**src/rtl/trace_pkg.sv**
```systemverilog
// Shared types and constants for the instruction trace capture unit.
// Contents:
//   state_t      capture FSM state encoding (IDLE/ARMED/CAPTURE/DONE)
//   trace_rec_t  one captured instruction record (122 bits)
//   rec_word()   selects one of the four 32-bit words of a record
package trace_pkg;

  localparam int WORDS_PER_REC = 4;
  localparam int TS_W          = 24;

  typedef enum logic [1:0] {
    IDLE    = 2'd0,
    ARMED   = 2'd1,
    CAPTURE = 2'd2,
    DONE    = 2'd3
  } state_t;

  typedef struct packed {
    logic [31:0]     pc;
    logic [31:0]     inst;
    logic [31:0]     data;
    logic [TS_W-1:0] ts;
    logic            mem_we;
    logic            rd_wen;
  } trace_rec_t;

  localparam int REC_W = $bits(trace_rec_t);

  // Word order on the output stream: pc, inst, data, {ts, flags}.
  function automatic logic [31:0] rec_word(input trace_rec_t rec, input logic [1:0] idx);
    logic [31:0] w;
    case (idx)
      2'd0:    w = rec.pc;
      2'd1:    w = rec.inst;
      2'd2:    w = rec.data;
      default: w = {rec.ts, 6'b0, rec.mem_we, rec.rd_wen};
    endcase
    return w;
  endfunction

endpackage

```
**src/rtl/trace_fifo.sv**
```systemverilog
// Single-clock record FIFO.
// Ports:
//   clk, reset      clock, async active-low reset (clears pointers and count)
//   push, push_data write request and record; ignored while full
//   pop, head       read request (ignored while empty) and current head record
//   full, empty     status, derived from the registered count
//   count           records currently stored
module trace_fifo #(
  parameter int  WIDTH = 122,
  parameter int  DEPTH = 16,
  localparam int AW    = $clog2(DEPTH),
  localparam int CW    = $clog2(DEPTH + 1)
) (
  input  logic             clk,
  input  logic             reset,
  input  logic             push,
  input  logic [WIDTH-1:0] push_data,
  input  logic             pop,
  output logic [WIDTH-1:0] head,
  output logic             full,
  output logic             empty,
  output logic [CW-1:0]    count
);

  logic [WIDTH-1:0] mem [DEPTH];
  logic [AW-1:0]    wr_ptr;
  logic [AW-1:0]    rd_ptr;
  logic             do_push;
  logic             do_pop;

  // Full is judged on the count at the start of the cycle, so a pop in the
  // same cycle never frees room for a push.
  assign full    = (count == CW'(DEPTH));
  assign empty   = (count == '0);
  assign do_push = push && !full;
  assign do_pop  = pop && !empty;
  assign head    = mem[rd_ptr];

  always_ff @(posedge clk or negedge reset) begin
    if (!reset) begin
      wr_ptr <= '0;
      rd_ptr <= '0;
      count  <= '0;
    end else begin
      if (do_push) wr_ptr <= wr_ptr + AW'(1);
      if (do_pop)  rd_ptr <= rd_ptr + AW'(1);
      case ({do_push, do_pop})
        2'b10:   count <= count + CW'(1);
        2'b01:   count <= count - CW'(1);
        default: count <= count;
      endcase
    end
  end

  always_ff @(posedge clk) begin
    if (do_push) mem[wr_ptr] <= push_data;
  end

endmodule

```
**src/rtl/trace_capture.sv**
```systemverilog
// Instruction trace capture: arms, triggers on PC match (or any instruction),
// records CAP_LEN consecutive instructions into a FIFO and streams each
// record out as four 32-bit words over valid/ready.
// Ports:
//   clk, reset                 clock, async active-low reset
//   i_arm, i_trig_any, i_trig_pc   arming and trigger control
//   i_pc, i_inst, i_rd_wen, i_wb_data, i_mem_we, i_mem_wdata  core debug bus
//   o_valid, i_ready, o_data, o_last   output word stream
//   o_state, o_overflow, o_count       status
//
// state   | meaning
// IDLE    | waiting for i_arm
// ARMED   | timestamp running, comparing each PC against the trigger
// CAPTURE | one capture attempt per cycle until CAP_LEN attempts made
// DONE    | capture finished, waiting for the FIFO to drain
module trace_capture
  import trace_pkg::*;
#(
  parameter int DEPTH   = 16,
  parameter int CAP_LEN = 64
) (
  input  logic                         clk,
  input  logic                         reset,
  input  logic                         i_arm,
  input  logic                         i_trig_any,
  input  logic [31:0]                  i_trig_pc,
  input  logic [31:0]                  i_pc,
  input  logic [31:0]                  i_inst,
  input  logic                         i_rd_wen,
  input  logic [31:0]                  i_wb_data,
  input  logic                         i_mem_we,
  input  logic [31:0]                  i_mem_wdata,
  output logic                         o_valid,
  input  logic                         i_ready,
  output logic [31:0]                  o_data,
  output logic                         o_last,
  output logic [1:0]                   o_state,
  output logic                         o_overflow,
  output logic [$clog2(DEPTH+1)-1:0]   o_count
);

  localparam logic [15:0] CAP_LAST  = 16'(CAP_LEN - 1);
  localparam logic [1:0]  LAST_WORD = 2'(WORDS_PER_REC - 1);

  state_t           state;
  state_t           state_nx;
  logic [TS_W-1:0]  ts;
  logic [15:0]      cap_cnt;
  logic [1:0]       word_idx;
  logic             trig_hit;
  logic             cap_last;
  logic             attempt;
  logic             arm_ok;
  logic             fifo_full;
  logic             fifo_empty;
  logic             xfer;
  logic             pop;
  trace_rec_t       rec_in;
  logic [REC_W-1:0] head_bits;
  trace_rec_t       head;

  assign trig_hit = i_trig_any || (i_pc == i_trig_pc);
  // cap_cnt holds attempts already made, so this cycle's attempt is the last.
  assign cap_last = (cap_cnt == CAP_LAST);

  always_ff @(posedge clk or negedge reset) begin
    if (!reset) state <= IDLE;
    else        state <= state_nx;
  end

  always_comb begin
    state_nx = state;
    case (state)
      IDLE:    if (i_arm) state_nx = ARMED;
      ARMED:   if (trig_hit) state_nx = cap_last ? DONE : CAPTURE;
      CAPTURE: if (cap_last) state_nx = DONE;
      DONE:    if (fifo_empty && word_idx == 2'd0) state_nx = IDLE;
      default: state_nx = IDLE;
    endcase
  end

  always_comb begin
    attempt = 1'b0;
    arm_ok  = 1'b0;
    case (state)
      IDLE:    arm_ok  = i_arm;
      ARMED:   attempt = trig_hit;
      CAPTURE: attempt = 1'b1;
      default: ;
    endcase
  end

  always_ff @(posedge clk or negedge reset) begin
    if (!reset) begin
      ts         <= '0;
      cap_cnt    <= '0;
      o_overflow <= 1'b0;
      word_idx   <= '0;
    end else begin
      if (arm_ok) begin
        ts         <= '0;
        cap_cnt    <= '0;
        o_overflow <= 1'b0;
      end else if (state != IDLE) begin
        ts <= ts + TS_W'(1);
      end
      if (attempt) begin
        cap_cnt <= cap_cnt + 16'd1;
        if (fifo_full) o_overflow <= 1'b1;
      end
      if (xfer) word_idx <= (word_idx == LAST_WORD) ? 2'd0 : word_idx + 2'd1;
    end
  end

  always_comb begin
    rec_in.pc     = i_pc;
    rec_in.inst   = i_inst;
    rec_in.data   = i_rd_wen ? i_wb_data : (i_mem_we ? i_mem_wdata : 32'd0);
    rec_in.ts     = ts;
    rec_in.mem_we = i_mem_we;
    rec_in.rd_wen = i_rd_wen;
  end

  trace_fifo #(
    .WIDTH (REC_W),
    .DEPTH (DEPTH)
  ) u_fifo (
    .clk       (clk),
    .reset     (reset),
    .push      (attempt),
    .push_data (rec_in),
    .pop       (pop),
    .head      (head_bits),
    .full      (fifo_full),
    .empty     (fifo_empty),
    .count     (o_count)
  );

  assign head    = trace_rec_t'(head_bits);
  assign o_valid = !fifo_empty;
  assign xfer    = o_valid && i_ready;
  assign pop     = xfer && (word_idx == LAST_WORD);
  // Gate with valid so the stream reads 0 when empty (memory is not reset).
  assign o_data  = o_valid ? rec_word(head, word_idx) : 32'd0;
  assign o_last  = o_valid && (word_idx == LAST_WORD);
  assign o_state = state;

endmodule

```
**config.mk**
```make
export PLATFORM = asap7
export DESIGN_NAME = trace_capture
export DESIGN_NICKNAME = d
export VERILOG_FILES = /design/src/rtl/trace_pkg.sv /design/src/rtl/trace_fifo.sv /design/src/rtl/trace_capture.sv
export SDC_FILE = /design/constraint.sdc
export NUM_CORES = 2
export LEC_CHECK = 0
export BUFFER_PORTS_ARGS = -buffer_cell BUFx2_ASAP7_75t_R
export CAP_MARGIN = 40
export CORE_MARGIN = 1.5
export CORE_UTILIZATION = 40
export CORNER = WC
export CTS_CLUSTER_SIZE = 16
export DETAILED_ROUTE_END_ITERATION = 12
export GPL_TIMING_DRIVEN = 0
export HOLD_SLACK_MARGIN = 15.0
export PLACE_DENSITY_LB_ADDON = 0.2
export SYNTH_ARGS = -nofsm -noshare
export SYNTH_HDL_FRONTEND = slang
export SYNTH_HIERARCHICAL = 1
export SYNTH_MINIMUM_KEEP_SIZE = 0
export SYNTH_SLANG_ARGS = --single-unit
```
**constraint.sdc**
```tcl
# times in ps, capacitances in fF
create_clock -name clk -period 900 [get_ports clk]
set_clock_uncertainty 10 [all_clocks]
set_input_delay 180 -clock clk [delete_from_list [all_inputs] [get_ports clk]]
set_output_delay 180 -clock clk [all_outputs]
set_load 1 [all_outputs]
```
Yosys cells after proc, flatten, opt, wreduce, memory -nomap -nowiden

Memory sizes are Yosys's and may differ from the RTL's.
Cells that the tools add are included.
Widths: inputs -> output; s select.

Memory bits (writable): 1952
Flip-flop bits (word level): 58
Word-level logic and storage cells: 71
Memories: 1
Output and inout port bits: 42
Input bits: 167

Add/sub/neg operators: 7
Reductions and logical operators: 17
Eq/ne operators: 15
Muxes and demuxes: 23

Memories:

| name       | depth | bits a word | rd ports | clocked after memory_dff | write ports | RTL line         | RTL |
|---|---|---|---|---|---|---|---|
| u_fifo.mem | 16    | 122         | 1        | 0                        | 1           | trace_fifo.sv:25 | `logic [WIDTH-1:0] mem [DEPTH];` |

Operator list:

| kind                  | number |
|---|---|
| $mux 32               | 3 |
| $pmux 32 s3           | 1 |
| $mux 24               | 2 |
| $eq 32x32->1          | 1 |
| $mux 16               | 2 |
| $add 24x1->24 const B | 1 |
| $add 16x1->16 const B | 1 |
| $eq 16x6->1 const B   | 1 |
| $eq 2x2->1 const B    | 5 |
| $mux 2                | 5 |
| $pmux 5 s2            | 1 |
| $add 4x1->4 const B   | 2 |
| $ne 2x2->1 const B    | 4 |
| $pmux 2 s4            | 1 |
| $reduce_bool 2->1     | 4 |
| $mux 1                | 7 |
| $eq 2x1->1 const B    | 3 |
| $logic_and 1x1->1     | 6 |
| $add 5x1->5 const B   | 1 |
| $eq 5x5->1 const B    | 1 |
| $logic_not 5->1       | 1 |
| $sub 5x1->5 const B   | 1 |
| $logic_not 2->1       | 2 |
| $reduce_and 4->1      | 1 |
| other kinds (4)       | 5 |

Logic depth before layout (Yosys ltp)

Depth after elaboration: 7
Gate-level depth with buffers: 16

Modules after synthesis

The synthesis kept the hierarchy.

Modules (own cells, without submodules):

| module        | seq. area each (µm²) | instances | cells an instance | area each (µm²) |
|---|---|---|---|---|
| trace_fifo    | 574.131              | 1         | 10032             | 1285.271 |
| trace_capture | 17.059               | 1         | 594               | 68.468 |

Worst setup path before layout

Ideal clock, no wire load.

Kind: input to register
Start point: input port i_trig_pc[1]
End point: register u_fifo.count[3]
Arrival time: 896.5 ps
Path buffers: 1
Setup time: 34.5 ps
Required time: 855.5 ps
Setup slack: -41.0 ps
Stages on the path: 15
Cells stage by stage: XOR2x2 -> OR4x1 -> OR5x1 -> OR5x1 -> NAND2x1 -> BUFx3 -> AO21x1 -> INVx1 -> FAx1 -> INVx1 -> FAx1 -> INVx1 -> AND4x1 -> OR4x1 -> XNOR2x2

Longest elaborated chain between the ends: 6
Elaborated cells on any way between the ends: 8
Classes of those cells: 3 x eq/ne; 2 x mux; 3 x reduce/logical

Ends and longest elaborated chain:

| what                                                   | RTL line            | RTL |
|---|---|---|
| start: declaration                                     | trace_capture.sv:26 | `input logic [31:0] i_trig_pc,` |
| $eq 32x32->1 (*)                                       | trace_capture.sv:62 | `assign trig_hit = i_trig_any \|\| (i_pc == i_trig_pc);` |
| $logic_or 1x1->1 (*)                                   | trace_capture.sv:62 |  |
| $pmux 1 s2 (*)                                         | trace_capture.sv:85 | `case (state)` |
| net attempt                                            | trace_capture.sv:52 | `logic attempt;` |
| $logic_and 1x1->1 (*)                                  | trace_fifo.sv:35    | `assign do_push = push && !full;` |
| $eq 2x1->1 / $eq 2x2->1 (equally long branches)        | trace_fifo.sv:47    | `case ({do_push, do_pop})` |
| $pmux 5 s2 / $reduce_bool 2->1 (equally long branches) | n/a                 |  |
| end signal: assignment                                 | trace_fifo.sv:48    | `2'b10: count <= count + CW'(1);` |
| end signal: assignment                                 | trace_fifo.sv:49    | `2'b01: count <= count - CW'(1);` |
| end signal: assignment                                 | trace_fifo.sv:50    | `default: count <= count;` |
| end: declaration                                       | trace_fifo.sv:22    | `output logic [CW-1:0] count` |

The timed path passes the listed nets; every way through them passes the cells marked *.
A chain may end at the register's enable or synchronous reset.

==> results.cfg <==
[synthesis]
synth.distinct_cells = 37
yosys.area_share.adder_pct = 0.03016
synth_seq_cells = 2010
avgSynthCellArea_sq_um = 0.1274
synth_top_area_share_pct = 42.05
synth_compound_area_share_pct = 23.46
yosysTopAreaCell = DFFHQNx1
yosys-top-cells-area = DFFHQNx1 42%, AO21x1 12%, NAND2x1 10%
synth_comb_area_leader = simple AND/OR/NAND/NOR gates
postSynthCellCount = 10630
seq_area_frac_synth_pct = 43.67
synthSimpleGateAreaFrac_pct = 24.42
ys_warn_count = 33
synth_xor_area_share_pct = 0.5213
netlist_area_sq_mm = 0.001354

[critical_path]
crit_path_top_delay_cell = DFFASRHQNx1
start_kind = register
cpPeakStageDelay_ps = 107
reg2reg_depth = 16
worstPathArrival_ps = 878
r2r_start = u_fifo/count[1]$_DFFE_PN0P_
critical_path_required_ps = 710
crit_fanout = 10
cp_common_cell = BUFx2
endpoint_kind = primary output
regToRegSetupSlack_ps = 52
worstReg2RegEnd = u_fifo/count[3]$_DFFE_PN0P_
cp_cell_sequence = BUFx3, INVx3, BUFx2, BUFx2, OA211x2, OR4x1, AND3x1, AND2x2, AO21x1, OR2x2, OA211x2, BUFx3, BUFx2
setup.worst_path.class = reg -> out

[outcome]
status = finished, violations left
violations = setup timing

[clock_network]
cts_tree = built
clock_latency_ps = 167
clock-sinks = 2010
clockRootBuffer = BUFx16f
htree_levels = 4
clk_pin_slew_ps = 19
numCtsBuffers = 147
cts_buffer_depth = 4

[floorplanning]
core_area_sq_mm = 0.003376
dieArea_sq_mm = 0.003742
start_util_pct = 40.10
die_height_um = 61.18
die_x_um = 61.18
ioPinCount = 209
rows = 215

[layout]
layout_commonest_cell = DFFHQNx1
diodes = 0
nNetsFinal = 11300
area_delta_synth_final_pct = 10.40
final_util_pct = 44.27
drive_gt1_share_pct = 27.37
layout_common_cells = 1,952 x DFFHQNx1, 1,857 x AO21x1, 1,593 x NOR2x1

[routing]
viasPerCell = 8.814
ant_nets = 0
via_count = 104000
wl_um = 48620
drt_iter0_markers = 2817
drtPass1Iterations = 6
drc = 0
wire_per_inst_um = 4.122

[global_routing]
grt_first_pass_wirelength_um = 64630
grt_overflow = 0
track_usage_pct = 14.80
first_global_vias = 88180
grt_max_degree = 29

[timing]
period_needed_ps = 1068
fin_ws_ps = -168.2
hold_viol = 0
slew_viol_final = 0
max_freq_ghz = 0.9361
relSlewSlack_pct = 30.31
hold_ws_ps = 45.48
worst_pin_slew_ps = 223.0
final-setup-viol-count = 79
period_share_pct = 118.7
rsz0062_at_grt = true

[pwr]
total_power_uw = 13580
powerDensity_mw_per_mm2 = 9084
irDropWorstVdd_uv = 3381
leakagePower_uw = 17.76

[placement]
place_hpwl_um = 35150
gp_congestion = 0.6418
io_buffer_count = 208
pre_cts_ws_ps = -412.0

[worst_hold_path]
hold_end = u_fifo/mem[14][102]$_DFFE_PP_
hold_path.class = in -> reg
min_from = i_pc[12]
min_delay_path_depth = 2

[job]
cap_violations = 0
[kinds of logic after synthesis]
group	Yosys count
fa+ha+maj	2
buf+inv	1639
other cells	2
xor+xnor	44
simple gates	3760
flops	2010
compound gates	3169
[worst max path at each step]
stage,startpoint,endpoint,slack [ps],cells after the start
after floorplan,i_trig_pc[2],u_fifo/count[3]$_DFFE_PN0P_,-26,15
after global placement,i_pc[31],u_fifo/mem[12][82]$_DFFE_PP_,-400,15
after detailed placement,i_pc[31],u_fifo/mem[12][81]$_DFFE_PP_,-412,15
after CTS,u_fifo/rd_ptr[2]$_DFFE_PN0P_,o_data[16],-186,13
after global routing,u_fifo/rd_ptr[0]$_DFFE_PN0P_,o_data[18],-193,14
final,u_fifo/rd_ptr[1]$_DFFE_PN0P_,o_data[17],-168,13
[stage by stage]
stage          cells  TNS [ps]  instance area [sq um]
3_5_place_dp   11540   -637844                   1391
3_3_place_gp   11540   -621656                   1390
4_1_cts        11760     -4930                   1487
6_report       11800     -4866                   1494
2_1_floorplan  10680    -148.0                   1356
5_1_grt        11800     -5448                   1494
[repair_timing]
action	CTS	global route
gates cloned	11	3
endpoints found under the hold margin	10	0
setup buffers	57	38
hold buffers	2	0
endpoints found under the setup margin	1987	1036
gates resized for setup	824	107
pin swaps	78	57
[report_power, final]
part           leakage, uW  internal, uW  switching (uW)
Clock                 1.49          1300             773
Sequential            6.00          3990             768
Combinational         10.3          3310            3420
Total                 17.8          8600            4960
[flip-flops by register name (all words and copies together) (netlist names)]
signal,count
u_fifo/count,5
o_state,2
o_overflow,1
u_fifo/rd_ptr,4
u_fifo/wr_ptr,4
u_fifo/mem,1952
word_idx,2
cap_cnt,16
ts,24
[metal layers]
metal / wire length, um / up-vias / global-route usage (%) / part of all wire, %
M7: 16 / - / 0.03657 / 0.033
M6: 8 / 6 / 0.01304 / 0.016
M5: 1891 / 8 / 3.908 / 3.9
M4: 7083 / 799 / 6.737 / 15
M3: 22430 / 8438 / 29.07 / 46
M2: 17190 / 58480 / 32.75 / 35
M1: - / 36230 / - / -
[critical path: cells and delay by family, from the launching register on]
family,cells,cell delay (ps)
AOI/OAI and AO/OA,3,198
buffers and inverters,6,225
DFF,1,107
and+or+nand+nor,4,169
[layout make-up]
cell class | count | area, sq um
fill | 16580 | 1882
multi-input combinational | 6975 | 658.3
sequential | 2010 | 591.2
buffer | 974 | 97.47
clock buffer | 165 | 65.13
timing repair buffer | 322 | 31.14
inverter | 638 | 28.07
tap | 647 | 18.87
tie | 58 | 2.537
clock inverter | 6 | 1.808
[synthesized netlist by cell type]
| cell | count |
|---|---|
| TIEHIx1 | 2 |
| OA33x2 | 52 |
| INVx1 | 638 |
| AO32x1 | 14 |
| OR3x1 | 142 |
| BUFx6f | 41 |
| DFFHQNx1 | 1952 |
| DFFASRHQNx1 | 58 |
| AND5x1 | 3 |
| OR2x2 | 32 |
| BUFx12f | 5 |
| OAI21x1 | 6 |
| OA21x2 | 336 |
| OA31x2 | 1 |
| BUFx4f | 6 |
| BUFx2 | 831 |
| BUFx3 | 118 |
| AO21x1 | 1892 |
| OA211x2 | 585 |
| NAND2x1 | 1600 |
| AO21x2 | 28 |
| AOI21x1 | 2 |
| AND2x4 | 1 |
| AND4x1 | 14 |
| AO33x2 | 210 |
| AND3x1 | 78 |
| AND2x2 | 217 |
| AO221x1 | 1 |
| NOR2x1 | 1594 |
| OAI22x1 | 2 |
| NOR3x1 | 1 |
| OR5x1 | 10 |
| XNOR2x2 | 12 |
| AO22x1 | 40 |
| FAx1 | 2 |
| OR4x1 | 68 |
| XOR2x2 | 32 |
(Power assumes the default switching activity.)
